### src/rtl/config_chain_loader.sv
// Streams a configuration image into the serial shift chain MSB-first while
// capturing the chain's previous contents into a readback word stream.
module config_chain_loader #(
   parameter int NBITS  = 5775,
   parameter int WORD_W = 32
) (
   input  logic              configClk,
   input  logic              configRst,
   input  logic              start,
   input  logic              abort,
   input  logic [WORD_W-1:0] wrData,
   input  logic              wrValid,
   output logic              wrReady,
   output logic [WORD_W-1:0] rdData,
   output logic              rdValid,
   input  logic              rdReady,
   output logic              chainIn,
   output logic              chainShiftEn,
   input  logic              chainOut,
   output logic              busy,
   output logic              done,
   output logic              aborted,
   output logic [1:0]        dbgState
);
   localparam int NWORDS = (NBITS + WORD_W - 1) / WORD_W;
   localparam int PAD    = NWORDS * WORD_W - NBITS;
   localparam int BCW    = $clog2(NBITS + 1);
   localparam int WCW    = $clog2(NWORDS + 1);
   localparam int XCW    = $clog2(WORD_W + 1);

   typedef enum logic [1:0] {IDLE = 2'd0, SHIFT = 2'd1, DRAIN = 2'd2, DONE = 2'd3} stateT;

   // Handshakes: a word moves on wrValid && wrReady / rdValid && rdReady at the
   // clock edge; a producer holds valid and data stable until its ready is seen.
   stateT state, stateNext;

   logic [WORD_W-1:0] txReg, rxReg;
   logic [XCW-1:0]    txCnt, rxCnt;
   logic [BCW-1:0]    bitCnt;
   logic [WCW-1:0]    wordCnt;
   logic              abortNow, rxFull, shiftNow, wrTake, rdTake, rxMove;

   assign abortNow     = abort && (state == SHIFT || state == DRAIN);
   assign rxFull       = (rxCnt == XCW'(WORD_W));
   assign shiftNow     = (state == SHIFT) && !abortNow && (txCnt != '0) && !(rxFull && rdValid);
   assign wrReady      = (state == SHIFT) && !abortNow && (wordCnt < WCW'(NWORDS)) &&
                         ((txCnt == '0) || (txCnt == XCW'(1) && shiftNow));
   assign wrTake       = wrValid && wrReady;
   assign rdTake       = rdValid && rdReady;
   assign busy         = (state == SHIFT) || (state == DRAIN);
   // The captured word leaves rx when the holding register is free or being read now.
   assign rxMove       = busy && !abortNow && rxFull && (!rdValid || rdTake);
   assign chainShiftEn = shiftNow;
   assign chainIn      = shiftNow && txReg[WORD_W-1];
   assign done         = (state == DONE);
   assign dbgState     = state;

   always_ff @(posedge configClk or negedge configRst) begin
      if (!configRst) state <= IDLE;
      else            state <= stateNext;
   end

   always_comb begin
      stateNext = state;
      unique case (state)
         IDLE:    if (start) stateNext = SHIFT;
         SHIFT:   if (abortNow) stateNext = IDLE;
                  else if (bitCnt == BCW'(NBITS)) stateNext = DRAIN;
         DRAIN:   if (abortNow) stateNext = IDLE;
                  else if (rxCnt == '0 && rdTake) stateNext = DONE;
         DONE:    stateNext = IDLE;
         default: stateNext = IDLE;
      endcase
   end

   always_ff @(posedge configClk or negedge configRst) begin
      if (!configRst) begin
         txReg   <= '0;
         txCnt   <= '0;
         rxReg   <= '0;
         rxCnt   <= '0;
         bitCnt  <= '0;
         wordCnt <= '0;
         rdData  <= '0;
         rdValid <= 1'b0;
         aborted <= 1'b0;
      end else begin
         aborted <= abortNow;
         if (state == IDLE && start) begin
            // rx is pre-filled with PAD zero bits so the first readback word is right-aligned.
            txCnt   <= '0;
            rxReg   <= '0;
            rxCnt   <= XCW'(PAD);
            bitCnt  <= '0;
            wordCnt <= '0;
            rdValid <= 1'b0;
         end else if (abortNow) begin
            txCnt   <= '0;
            rxCnt   <= '0;
            rdValid <= 1'b0;
         end else begin
            if (wrTake) begin
               wordCnt <= wordCnt + WCW'(1);
               if (wordCnt == '0) begin
                  txReg <= wrData << PAD;
                  txCnt <= XCW'(WORD_W - PAD);
               end else begin
                  txReg <= wrData;
                  txCnt <= XCW'(WORD_W);
               end
            end else if (shiftNow) begin
               txReg <= txReg << 1;
               txCnt <= txCnt - XCW'(1);
            end

            if (shiftNow) begin
               bitCnt <= bitCnt + BCW'(1);
               rxReg  <= {rxReg[WORD_W-2:0], chainOut};
            end

            if (rxMove && shiftNow) rxCnt <= XCW'(1);
            else if (rxMove)        rxCnt <= '0;
            else if (shiftNow)      rxCnt <= rxCnt + XCW'(1);

            if (rxMove) begin
               rdData  <= rxReg;
               rdValid <= 1'b1;
            end else if (rdTake) begin
               rdValid <= 1'b0;
            end
         end
      end
   end
endmodule

### config.mk
export PLATFORM = asap7
export DESIGN_NAME = config_chain_loader
export DESIGN_NICKNAME = d
export VERILOG_FILES = /design/src/rtl/config_chain_loader.sv
export SDC_FILE = /design/constraint.sdc
export NUM_CORES = 1
export LEC_CHECK = 0
export ABC_AREA = 0
export BUFFER_PORTS_ARGS = -buffer_cell BUFx4_ASAP7_75t_R
export CAP_MARGIN = 20
export CORE_ASPECT_RATIO = 0.9
export CORE_MARGIN = 2
export CORE_UTILIZATION = 35
export CORNER = TC
export CTS_CLUSTER_DIAMETER = 10
export CTS_CLUSTER_SIZE = 14
export DETAILED_ROUTE_END_ITERATION = 12
export HOLD_SLACK_MARGIN = 12.0
export PLACE_DENSITY_LB_ADDON = 0.15
export SLEW_MARGIN = 40
export SYNTH_ARGS = -nofsm -noshare
export SYNTH_HDL_FRONTEND = slang
export SYNTH_SLANG_ARGS = --single-unit
### constraint.sdc
# times in ps, capacitances in fF
create_clock -name configClk -period 440 [get_ports configClk]
set_clock_uncertainty 20 [all_clocks]
set_input_delay 22 -clock configClk [delete_from_list [all_inputs] [get_ports configClk]]
set_output_delay 22 -clock configClk [all_outputs]
set_load 1 [all_outputs]
=== Word-level counts from Yosys, hierarchy flattened ===
Cells that the tools add are included.
W data, S select, Z words.

* Reduce and logical (&&, ||, !) cells: 39
* Add/sub/neg operators: 4
* Equal/unequal tests: 10
* Multiplexer cells: 32
* Magnitude comparators: 1
* Bitwise gates (word level): 2

{| class="wikitable"
|+ Operators with widths
! cell !! count
|-
| $mux W32 || 6
|-
| $mux W6 || 10
|-
| $mux W13 || 3
|-
| $mux W8 || 3
|-
| $logic_and A1 B1 Y1 || 17
|-
| $add A13 B1 Y13 const B || 1
|-
| $eq A13 B13 Y1 const B || 1
|-
| $logic_not A6 Y1 || 2
|-
| $mux W2 || 5
|-
| $reduce_and A3 Y1 || 3
|-
| $add A8 B1 Y8 const B || 1
|-
| $logic_not A8 Y1 || 1
|-
| $lt A8 B8 Y1 const B || 1
|-
| $pmux W2 S4 || 1
|-
| $reduce_bool A4 Y1 || 2
|-
| $add A6 B1 Y6 const B || 1
|-
| $eq A6 B1 Y1 const B || 1
|-
| $eq A6 B6 Y1 const B || 1
|-
| $ne A3 B2 Y1 const B || 2
|-
| $reduce_bool A2 Y1 || 3
|-
| $reduce_bool A6 Y1 || 1
|-
| $sub A6 B1 Y6 const B || 1
|-
| $reduce_bool A5 Y1 || 1
|-
| $eq A2 B2 Y1 const B || 2
|-
| 9 further kinds || 18
|}

* Bits in registers: 133
* Input port bits: 39
* Logic and storage cells: 98

=== Depth between registers and ports, before layout ===
Gate-level depths: netlist of the first run.

* Depth in word-level cells: 14
* Depth in mapped cells: 9
* Mapped depth without buffers: 6

=== Worst setup path before layout of the first run ===
OpenSTA, ideal clock, no wires.

* Path type: reg2reg
* From: register txCnt[2]
* To: register rxReg[10]
* Data required time: 391.4 ps
* Buffers on the path: 2
* Arrival time: 292.5 ps
* Period minus slack after synthesis: 341.1 ps
* Path slack: 98.9 ps
* Stages on the path, launching flop included: 9
* Library setup time: 28.6 ps
* Path through: DFFASRHQNx1 > AND4x1 > AOI211x1 > NAND2x1 > INVx2 > BUFx4f > BUFx3 > OR3x1 > OAI21x1

* Cells in the longest elaborated chain, start to end: 5

{| class="wikitable"
|+ RTL lines
! item !! RTL line !! RTL
|-
| start, declared || 38 || <nowiki>logic [XCW-1:0] txCnt, rxCnt;</nowiki>
|-
| start signal, assigned || 106 || <nowiki>txCnt <= XCW'(WORD_W - PAD);</nowiki>
|-
| start signal, assigned || 109 || <nowiki>txCnt <= XCW'(WORD_W);</nowiki>
|-
| start signal, assigned || 113 || <nowiki>txCnt <= txCnt - XCW'(1);</nowiki>
|-
| $reduce_bool A6 Y1 || 45 || <nowiki>assign shiftNow = (state == SHIFT) && !abortNow && (txCnt != '0) && !(rxFull && rdValid);</nowiki>
|-
| $logic_and A1 B1 Y1 (2 in a row) || 45 ||
|-
| $reduce_bool A2 Y1 (no line) || n/a ||
|-
| $reduce_and A2 Y1 (no line) || n/a ||
|-
| end signal, assigned || 118 || <nowiki>rxReg <= {rxReg[WORD_W-2:0], chainOut};</nowiki>
|-
| end, declared || 37 || <nowiki>logic [WORD_W-1:0] txReg, rxReg;</nowiki>
|}

Every way passes these cells.
A chain may end at the register's enable or synchronous reset.

=== Worst setup path in the final report of the first run ===
* From: register txCnt[2]
* To: output port chainShiftEn

* Cells in the longest elaborated chain, start to end: 3

{| class="wikitable"
|+ RTL lines
! item !! RTL line !! RTL
|-
| $reduce_bool A6 Y1 || 45 ||
|-
| $logic_and A1 B1 Y1 (2 in a row) || 45 ||
|-
| end, declared || 18 || <nowiki>output logic chainShiftEn,</nowiki>
|}

Every way passes these cells.

==> results.sh, run 1 <==
export IMPL_wl_per_cell_um=1.89
export IMPL_syn2layout_area_growth_pct=32.9
export IMPL_power_mw=1.15
export IMPL_ctsRootBufferMaster="BUFx4"
export IMPL_synth_adder_area_share_pct=0
export IMPL_port_buffers=79
export IMPL_fp_dieW_um=21.9
export IMPL_cts_tree="built"
export IMPL_cts_setup_buffers=0
export IMPL_critPathArrivalTime_ps=374
export IMPL_drv_cap=0
export IMPL_cp_start_kind="register"
export IMPL_setup_viol=0
export IMPL_internal_power_mw=0.714
export IMPL_final_common_cell="BUFx2"
export IMPL_grt_max_degree=38
export IMPL_path_max_fanout=28
export IMPL_yosys_area_share_simple_pct=19.9
export IMPL_dp_hpwl_mm=1.45
export IMPL_vias_per_cell=6.45
export IMPL_reg2reg_setup_slack_ps=55
export IMPL_postRouteAntennaNets=0
export IMPL_period_needed_ps=416
export IMPL_peakVddDrop_mv=3.46
export IMPL_tightest_slew_ps=143
export IMPL_tns_ps=0
export IMPL_numCtsBuffers=17
export IMPL_p_comb_share_pct=37.5
export IMPL_grt_pass1_vias=6876
export IMPL_drt_pass1_iterations=4
export IMPL_vias=7456
export IMPL_critical_path_max_stage_delay_ps=78
export IMPL_synth_avg_cell_area_sq_um=0.150
export IMPL_wirelength_mm=2.18
export IMPL_max_freq_mhz=2400
export IMPL_path_cells="AND4x1 > AOI211x1 > NAND2x1 > INVx2 > BUFx3 > BUFx4"
export IMPL_final_util_pct=47.9
export IMPL_start_util_pct=36.1
export IMPL_fp_row_count=58
export IMPL_worstSetupPathType="reg -> out"
export IMPL_gp_congestion=0.534
export IMPL_die_area_sq_um=438
export IMPL_net_switching_power_mw=0.434
export IMPL_rsz0062_at_grt="false"
export IMPL_nets=1066
export IMPL_clockBufferDepth=2
export IMPL_final_cell_mix="BUFx2, DFFASRHQNx1, TIEHIx1"
export IMPL_placed_cell_area_sq_um=116
export IMPL_ios=80
export IMPL_synth_xor_area_share_pct=3.20
export IMPL_synth_seq_area_share_pct=50.2
export IMPL_yosys_most_used_dff="DFFASRHQNx1"
export IMPL_drive_above_1_share_pct=35.7
export IMPL_h_tree_depth=4
export IMPL_overflow=0
export IMPL_ys_seq_elements=133
export IMPL_synthCells=671
export IMPL_fill_cells=1517
export IMPL_required_ps=398
export IMPL_track_usage_pct=6.00
export IMPL_grt_pass1_wl_mm=3.47
export IMPL_p_per_area_mw_per_mm2=8600
export IMPL_clkPwrFrac_pct=32.6
export IMPL_synth_compound_area_share_pct=19.4
export IMPL_pwr_share_seq_pct=29.9
export IMPL_ys_warn_count=1
export IMPL_design_area_sq_um=133
export IMPL_leakage_nw=108
export IMPL_sw_frac_of_total_pct=37.8
export IMPL_die_h_um=20.1
export IMPL_hp_class="in -> async"
export IMPL_worstSkewPairLatency_ps=85
export IMPL_synth_comb_area_leader="simple AND/OR/NAND/NOR gates"
export IMPL_cts_sinks=133
export IMPL_finalCritPeriodShare_pct=94.6
export IMPL_async_flop_share_pct=100
export IMPL_relSlewSlack_pct=55.3
export IMPL_yosysUniqueCellTypes=33
export IMPL_slew_violations=0
export IMPL_drtIter0Drc=210
export IMPL_core_area_sq_um=278
export IMPL_antenna_cells=0
export IMPL_clk_pin_slew_worst_paths_ps=18
export IMPL_synth_area_sq_um=100
export IMPL_hold_viol_final=0
export IMPL_worst_path_max_delay_cell="DFFASRHQNx1"
export IMPL_status="completed"
export IMPL_drc=0
export IMPL_setup_worst_path_end_class="primary output"
-- flip-flops by register name (all words and copies together), names as in the netlist --
name,cells
rdData,32
rxReg,32
txReg,32
bitCnt,13
wordCnt,8
rxCnt,6
txCnt,6
dbgState,2
aborted,1
rdValid,1
-- path summary, 6_finish.rpt --
check,depth (start not counted),to,startpoint
max,6,chainShiftEn,txCnt[2]
min,6,rdData[25],configRst
max reg2reg,8,txReg[28],wordCnt[0]
min reg2reg,1,rxReg[21],rxReg[20]
max in group asynchronous,9,bitCnt[0],configRst
min in group configClk,7,rxCnt[3],rdReady
-- cell usage after synthesis, types with 4 or more instances --
| library cell | number | area [sq um] |
|---|---|---|
| DFFASRHQNx1 | 133 | 50.4 |
| INVx1 | 76 | 3.32 |
| AND3x1 | 70 | 6.12 |
| AO21x1 | 57 | 4.99 |
| OAI21x1 | 54 | 6.30 |
| NAND2x1 | 41 | 3.59 |
| OA21x2 | 39 | 3.98 |
| OR3x1 | 38 | 3.32 |
| BUFx2 | 32 | 2.33 |
| XNOR2x2 | 18 | 2.89 |
| AND2x2 | 17 | 1.49 |
| AND4x1 | 17 | 1.74 |
| AO221x1 | 16 | 2.33 |
| NOR2x1 | 13 | 1.14 |
| BUFx3 | 12 | 1.05 |
| NAND3x1 | 4 | 0.642 |
| NOR3x1 | 4 | 0.642 |
-- critical path: cells and delay by family, from the launching register on --
kind	cells	cell delay [ps]
flops	1	78
simple gates	2	79
compound gates	1	27
buf+inv	3	99
-- logic make-up (layout without fill, tap and decap cells) --
group                  Yosys count  in the layout
AO/OA/AOI/OAI                  178            178
other                            1            133
buffers and inverters          125            362
XOR/XNOR                        20             20
flip-flops                     133            133
AND/OR/NAND/NOR                214            214
-- power groups by stage --
| stage | logic (mW) | registers (mW) | clock network (mW) |
|---|---|---|---|
| 6_report | 0.430 | 0.343 | 0.374 |
| 5_1_grt | 0.452 | 0.346 | 0.391 |
| 4_1_cts | 0.430 | 0.343 | 0.379 |
| 3_5_place_dp | 0.366 | 0.348 | 0 |
| 3_3_place_gp | 0.362 | 0.348 | 0 |
| 2_1_floorplan | 0.314 | 0.338 | 0 |
-- through the flow --
| stage | hold WS (ps) | worst slack [ps] | instances |
|---|---|---|---|
| 2_1_floorplan | -19.2 | 98.9 | 803 |
| 3_3_place_gp | 37.8 | 82.6 | 971 |
| 3_5_place_dp | 15.4 | 76.4 | 973 |
| 4_1_cts | 13.6 | 19.5 | 1156 |
| 5_1_grt | 13.5 | 6.09 | 1156 |
| 6_report | 15.2 | 24.0 | 1156 |
-- final cells by class --
| class | count | area, sq um | share of cell area, % |
|---|---|---|---|
| Sequential cell | 133 | 50.4 | 37.8 |
| Multi-Input combinational cell | 412 | 42.6 | 31.9 |
| Timing Repair Buffer | 253 | 21.7 | 16.2 |
| Tie cell | 133 | 5.82 | 4.36 |
| Clock buffer | 20 | 3.95 | 2.96 |
| Inverter | 77 | 3.38 | 2.54 |
| Tap cell | 116 | 3.38 | 2.54 |
| Clock inverter | 12 | 2.14 | 1.61 |
-- what timing repair did --
action                    CTS  global route
hold buffers              151             0
resized for setup           0             0
hold endpoints to repair  166             0
-- metal layers --
layer	wire, um	share of wire (%)	GRT usage [%]
M7	0	0	0
M2	881	40	13.7
M6	0	0	0
M5	71	3.3	1.73
M3	1090	50	12.2
M4	143	6.6	1.60
(Power assumes the default switching activity.)
==> inputs of run 2 (changes only) <==
--- a/config.mk
+++ b/config.mk
@@ -6,6 +6,7 @@
 export NUM_CORES = 1
 export LEC_CHECK = 0
 export ABC_AREA = 0
+export ABC_CLOCK_PERIOD_IN_PS = 500
 export BUFFER_PORTS_ARGS = -buffer_cell BUFx4_ASAP7_75t_R
 export CAP_MARGIN = 20
 export CORE_ASPECT_RATIO = 0.9
==> constraint.sdc (replaced) <==
# times in ps, capacitances in fF
create_clock -name configClk -period 500 [get_ports configClk]
set_clock_uncertainty 20 [all_clocks]
set_input_delay 25 -clock configClk [delete_from_list [all_inputs] [get_ports configClk]]
set_output_delay 25 -clock configClk [all_outputs]
set_load 1 [all_outputs]
==> results.sh, run 2 (synthesis gave the netlist of run 1 again) <==
export IMPL_cts_tree="built"
export IMPL_drt_pass1_iterations=3
export IMPL_cts_resized=0
export IMPL_worstSetupPathType="reg -> out"
export IMPL_top_regs="rdData (32), rxReg (32), txReg (32)"
export IMPL_drv_cap=0
export IMPL_drc=0
export IMPL_wl_per_cell_um=1.86
export IMPL_vias_per_cell=6.47
export IMPL_antenna_cells=0
export IMPL_placedCellCount=965
export IMPL_net_switching_power_mw=0.365
export IMPL_fill_cells=1482
export IMPL_fp_row_count=58
export IMPL_h_tree_depth=4
export IMPL_die_area_sq_um=438
export IMPL_hold_viol_final=0
export IMPL_track_usage_pct=5.79
export IMPL_cts_sinks=133
export IMPL_drive_above_1_share_pct=34.2
export IMPL_critPathArrivalTime_ps=367
export IMPL_final_common_cell="BUFx2"
export IMPL_path_max_fanout=26
export IMPL_clockBufferDepth=2
export IMPL_vias=7320
export IMPL_setup_viol=0
export IMPL_pwr_share_seq_pct=31.4
export IMPL_relSlewSlack_pct=41.0
export IMPL_required_ps=455
export IMPL_peakVddDrop_mv=2.60
export IMPL_cp_start_kind="register"
export IMPL_port_buffers=79
export IMPL_r2r_cells=8
export IMPL_core_area_sq_um=278
export IMPL_die_h_um=20.1
export IMPL_status="completed"
export IMPL_rsz0062_at_grt="false"
export IMPL_ctsRootBufferMaster="BUFx4"
export IMPL_reg2reg_setup_slack_ps=113
export IMPL_fp_dieW_um=21.9
export IMPL_internal_power_mw=0.596
export IMPL_final_cell_mix="BUFx2, DFFASRHQNx1, TIEHIx1"
export IMPL_hp_class="in -> reg"
export IMPL_timing_rr_end="txReg[13]"
export IMPL_clk_pin_slew_worst_paths_ps=15
export IMPL_worstSkewPairLatency_ps=85
export IMPL_leakage_nw=104
export IMPL_slew_violations=0
export IMPL_clkPwrFrac_pct=31.9
export IMPL_start_util_pct=36.1
export IMPL_numCtsBuffers=17
export IMPL_max_freq_mhz=2430
export IMPL_gp_congestion=0.532
export IMPL_dp_hpwl_mm=1.35
export IMPL_drtIter0Drc=150
export IMPL_tightest_slew_ps=189
export IMPL_tns_ps=0
export IMPL_p_per_area_mw_per_mm2=7380
export IMPL_whs_path_depth=6
export IMPL_wirelength_mm=2.11
export IMPL_min_delay_start="abort"
export IMPL_setup_worst_path_end_class="primary output"
export IMPL_grt_pass1_wl_mm=3.37
export IMPL_fin_cells=1132
export IMPL_nets=1042
export IMPL_postRouteAntennaNets=0
export IMPL_overflow=0
export IMPL_grt_max_degree=66
export IMPL_p_comb_share_pct=36.7
export IMPL_r2r_start="txCnt[2]"
export IMPL_ios=80
export IMPL_finalCritPeriodShare_pct=82.4
export IMPL_sw_frac_of_total_pct=38.0
export IMPL_grt_pass1_vias=6671
export IMPL_period_needed_ps=412
export IMPL_hold_end="dbgState[1]"
export IMPL_syn2layout_area_growth_pct=29.9
[run 2: cell count changes in the layout (fill, tap and decap cells not counted), sizes merged]
| cell | before | now |
|---|---|---|
| BUF | 273 | 249 |
| CKINVDC | 4 | 0 |
| INV | 85 | 89 |
[run 2: routing by layer]
metal  share of wire (%)  GRT usage (%)  vias to the layer above  wire, um
M1                     -              -                     2823         -
M2                    41           13.3                     4134       873
M3                    50           11.9                      300      1050
M4                   6.1           1.66                       63       128
M5                   2.5           1.23                        0        53
M6                     0              0                        0         0
M7                     0              0                        -         0
[run 2: how the worst max path moves through the flow]
stage / from / end / slack [ps]
floorplan: txCnt[2] / rxReg[10] / 159
global placement: dbgState[1] / txReg[23] / 126
detailed placement: rxCnt[1] / txReg[22] / 122
CTS: rxCnt[1] / chainShiftEn / 86
global route: txCnt[2] / chainShiftEn / 69
finish: dbgState[1] / chainShiftEn / 88
[run 2: what timing repair did]
action | CTS | global route
hold endpoints to repair | 183 | 1
hold buffers | 134 | 1
setup buffers | 0 | 0
[run 2: final cells by class]
type / instances / area (sq um) / share of cell area (%)
Clock buffer: 20 / 3.72 / 2.85
Clock inverter: 12 / 1.18 / 0.906
Inverter: 77 / 3.38 / 2.59
Multi-Input combinational cell: 412 / 42.6 / 32.7
Sequential cell: 133 / 50.4 / 38.7
Tap cell: 116 / 3.38 / 2.59
Tie cell: 133 / 5.82 / 4.46
Timing Repair Buffer: 229 / 19.9 / 15.2
[run 2: power by group through the flow]
stage / clock, mW / sequential [mW] / combinational, mW
after floorplan: 0 / 0.298 / 0.276
after global placement: 0 / 0.307 / 0.317
after detailed placement: 0 / 0.307 / 0.319
after CTS: 0.311 / 0.302 / 0.355
after global routing: 0.322 / 0.305 / 0.372
final: 0.306 / 0.302 / 0.353
[run 2: worst max-delay path, stage by stage (launching register included)]
cell         delay [ps]
DFFASRHQNx1          89
INVx1                37
AOI211x1             29
NAND2x1              21
INVx2                53
BUFx4                49
[run 2: metrics by stage]
step	util (%)	power, mW	worst slack (ps)	area, sq um	hold slack [ps]
finish	46.9	0.962	87.8	130	14.6
floorplan	-	0.574	159	106	-16.2
global placement	41.3	0.624	126	115	40.7
global route	46.9	0.999	68.9	130	13.5
detailed placement	41.6	0.626	122	116	13.3
CTS	46.8	0.967	86.4	130	12.3
==> inputs of run 3 (changes only) <==
--- a/config.mk
+++ b/config.mk
@@ -6,7 +6,7 @@
 export NUM_CORES = 1
 export LEC_CHECK = 0
 export ABC_AREA = 0
-export ABC_CLOCK_PERIOD_IN_PS = 500
+export ABC_CLOCK_PERIOD_IN_PS = 420
 export BUFFER_PORTS_ARGS = -buffer_cell BUFx4_ASAP7_75t_R
 export CAP_MARGIN = 20
 export CORE_ASPECT_RATIO = 0.9
==> constraint.sdc (replaced) <==
# times in ps, capacitances in fF
create_clock -name configClk -period 420 [get_ports configClk]
set_clock_uncertainty 20 [all_clocks]
set_input_delay 21 -clock configClk [delete_from_list [all_inputs] [get_ports configClk]]
set_output_delay 21 -clock configClk [all_outputs]
set_load 1 [all_outputs]
==> results.sh, run 3 (synthesis gave the netlist of run 1 again) <==
export IMPL_final_cell_mix="BUFx2, DFFASRHQNx1, TIEHIx1"
export IMPL_grt_pass1_wl_mm=3.51
export IMPL_grt_max_degree=70
export IMPL_relSlewSlack_pct=54.9
export IMPL_clk_pin_slew_worst_paths_ps=18
export IMPL_drc=0
export IMPL_placedCellCount=973
export IMPL_cp_start_kind="register"
export IMPL_clkPwrFrac_pct=32.6
export IMPL_cts_sinks=133
export IMPL_nets=1055
export IMPL_wirelength_mm=2.18
export IMPL_postRouteAntennaNets=0
export IMPL_fin_cells=1145
export IMPL_clockBufferDepth=2
export IMPL_net_switching_power_mw=0.450
export IMPL_setup_worst_path_end_class="primary output"
export IMPL_fp_dieW_um=21.9
export IMPL_die_area_sq_um=438
export IMPL_slew_violations=0
export IMPL_syn2layout_area_growth_pct=31.5
export IMPL_core_area_sq_um=278
export IMPL_r2r_start="dbgState[0]"
export IMPL_drt_pass1_iterations=4
export IMPL_numCtsBuffers=17
export IMPL_sw_frac_of_total_pct=38.6
export IMPL_top_regs="rdData (32), rxReg (32), txReg (32)"
export IMPL_port_buffers=79
export IMPL_grt_pass1_vias=6815
export IMPL_hold_viol_final=0
export IMPL_leakage_nw=106
export IMPL_p_comb_share_pct=36.6
export IMPL_dpl_worst_slack_ps=68.3
export IMPL_worst_path_buf_inv=4
export IMPL_setup_slack_ps=23.3
export IMPL_critical_path_max_stage_delay_ps=88
export IMPL_required_ps=379
export IMPL_cp_startpoint="dbgState[1]"
export IMPL_vias=7439
export IMPL_tightest_slew_ps=144
export IMPL_h_tree_depth=4
export IMPL_drv_cap=0
export IMPL_critPathArrivalTime_ps=356
export IMPL_track_usage_pct=6.07
export IMPL_status="completed"
export IMPL_pwr_share_seq_pct=30.7
export IMPL_worstSkewPairLatency_ps=84
export IMPL_setup_viol=0
export IMPL_path_cells="INVx1 > AOI211x1 > NAND2x1 > INVx2 > BUFx3 > BUFx4"
export IMPL_drive_above_1_share_pct=35.1
export IMPL_path_delay_family="buffers and inverters"
export IMPL_fp_row_count=58
export IMPL_worst_path_max_delay_cell="DFFASRHQNx1"
export IMPL_wl_per_cell_um=1.90
export IMPL_die_h_um=20.1
export IMPL_period_needed_ps=397
export IMPL_cts_tree="built"
export IMPL_rsz0062_at_grt="false"
export IMPL_antenna_cells=0
export IMPL_gp_congestion=0.541
export IMPL_internal_power_mw=0.716
export IMPL_peakVddDrop_mv=3.48
export IMPL_finalCritPeriodShare_pct=94.5
export IMPL_ctsRootBufferMaster="BUFx4"
export IMPL_vias_per_cell=6.50
export IMPL_tns_ps=0
export IMPL_final_common_cell="BUFx2"
export IMPL_dp_hpwl_mm=1.41
export IMPL_overflow=0
export IMPL_ios=80
export IMPL_start_util_pct=36.1
export IMPL_drtIter0Drc=196
export IMPL_power_mw=1.17
export IMPL_hp_class="in -> async"
export IMPL_worstSetupPathType="reg -> out"
export IMPL_p_per_area_mw_per_mm2=8830
export IMPL_max_freq_mhz=2520
export IMPL_path_max_fanout=25
[run 3: cell types whose count changed in the layout (fill, tap and decap cells not counted)]
cell and change:
BUFx16f -2, BUFx3 +11, INVx5 -1, CKINVDCx5p33 +2, INVx6 +1, INVx4 -1, BUFx8 +1, INVx3 -1
AND5x2 +1, AND5x1 -1, CKINVDCx6p67 +1, BUFx2 +2
[run 3: power groups by stage]
stage | Sequential (mW) | Combinational [mW] | Clock [mW]
after floorplan | 0.354 | 0.329 | 0
after global placement | 0.365 | 0.381 | 0
after detailed placement | 0.365 | 0.381 | 0
after CTS | 0.359 | 0.425 | 0.385
after global routing | 0.362 | 0.450 | 0.399
final | 0.358 | 0.427 | 0.381
[run 3: final cells by class]
type                            count  area [sq um]
Inverter                           77          3.38
Fill cell                        1466           146
Tap cell                          116          3.38
Sequential cell                   133          50.4
Clock inverter                     13          2.03
Multi-Input combinational cell    412          42.8
Clock buffer                       19          3.65
Tie cell                          133          5.82
Timing Repair Buffer              242          20.6
[run 3: worst min-delay path: cells and delay by family]
| family | cells | cell delay [ps] |
|---|---|---|
| buf+inv | 6 | 128 |
[run 3: through the flow]
| step | util [%] | instance area (sq um) | hold slack (ps) |
|---|---|---|---|
| floorplan | - | 106 | -20.2 |
| global placement | 41.6 | 116 | 36.7 |
| detailed placement | 41.6 | 116 | 36.6 |
| CTS | 47.3 | 132 | 13.1 |
| finish | 47.5 | 132 | 15.5 |
| global route | 47.5 | 132 | 13.2 |
[run 3: per-layer routing]
| metal | up-vias | wire length (um) | GRT usage (%) |
|---|---|---|---|
| M1 | 2850 | - | - |
| M2 | 4194 | 897 | 14.3 |
| M3 | 331 | 1060 | 12.0 |
| M4 | 64 | 152 | 1.82 |
| M5 | 0 | 68 | 1.52 |
| M6 | 0 | 0 | 0 |
| M7 | - | 0 | 0 |
[run 3: worst paths after layout]
kind / slack (ps) / end / cells past startpoint
setup / recovery: 23 / chainShiftEn / 6
hold / removal: 16 / txReg[22] / 6
setup reg to reg: 40 / txReg[1] / 8
hold reg to reg: 37 / rxReg[23] / 1
max in group asynchronous: 296 / wordCnt[2] / 6
min in group configClk: 17 / txReg[19] / 6
[run 3: timing repair]
action                                 in CTS  in global routing
setup endpoints to repair                   0                  1
setup buffers                               0                  1
endpoints found under the hold margin     122                  3
hold buffers                              136                  3
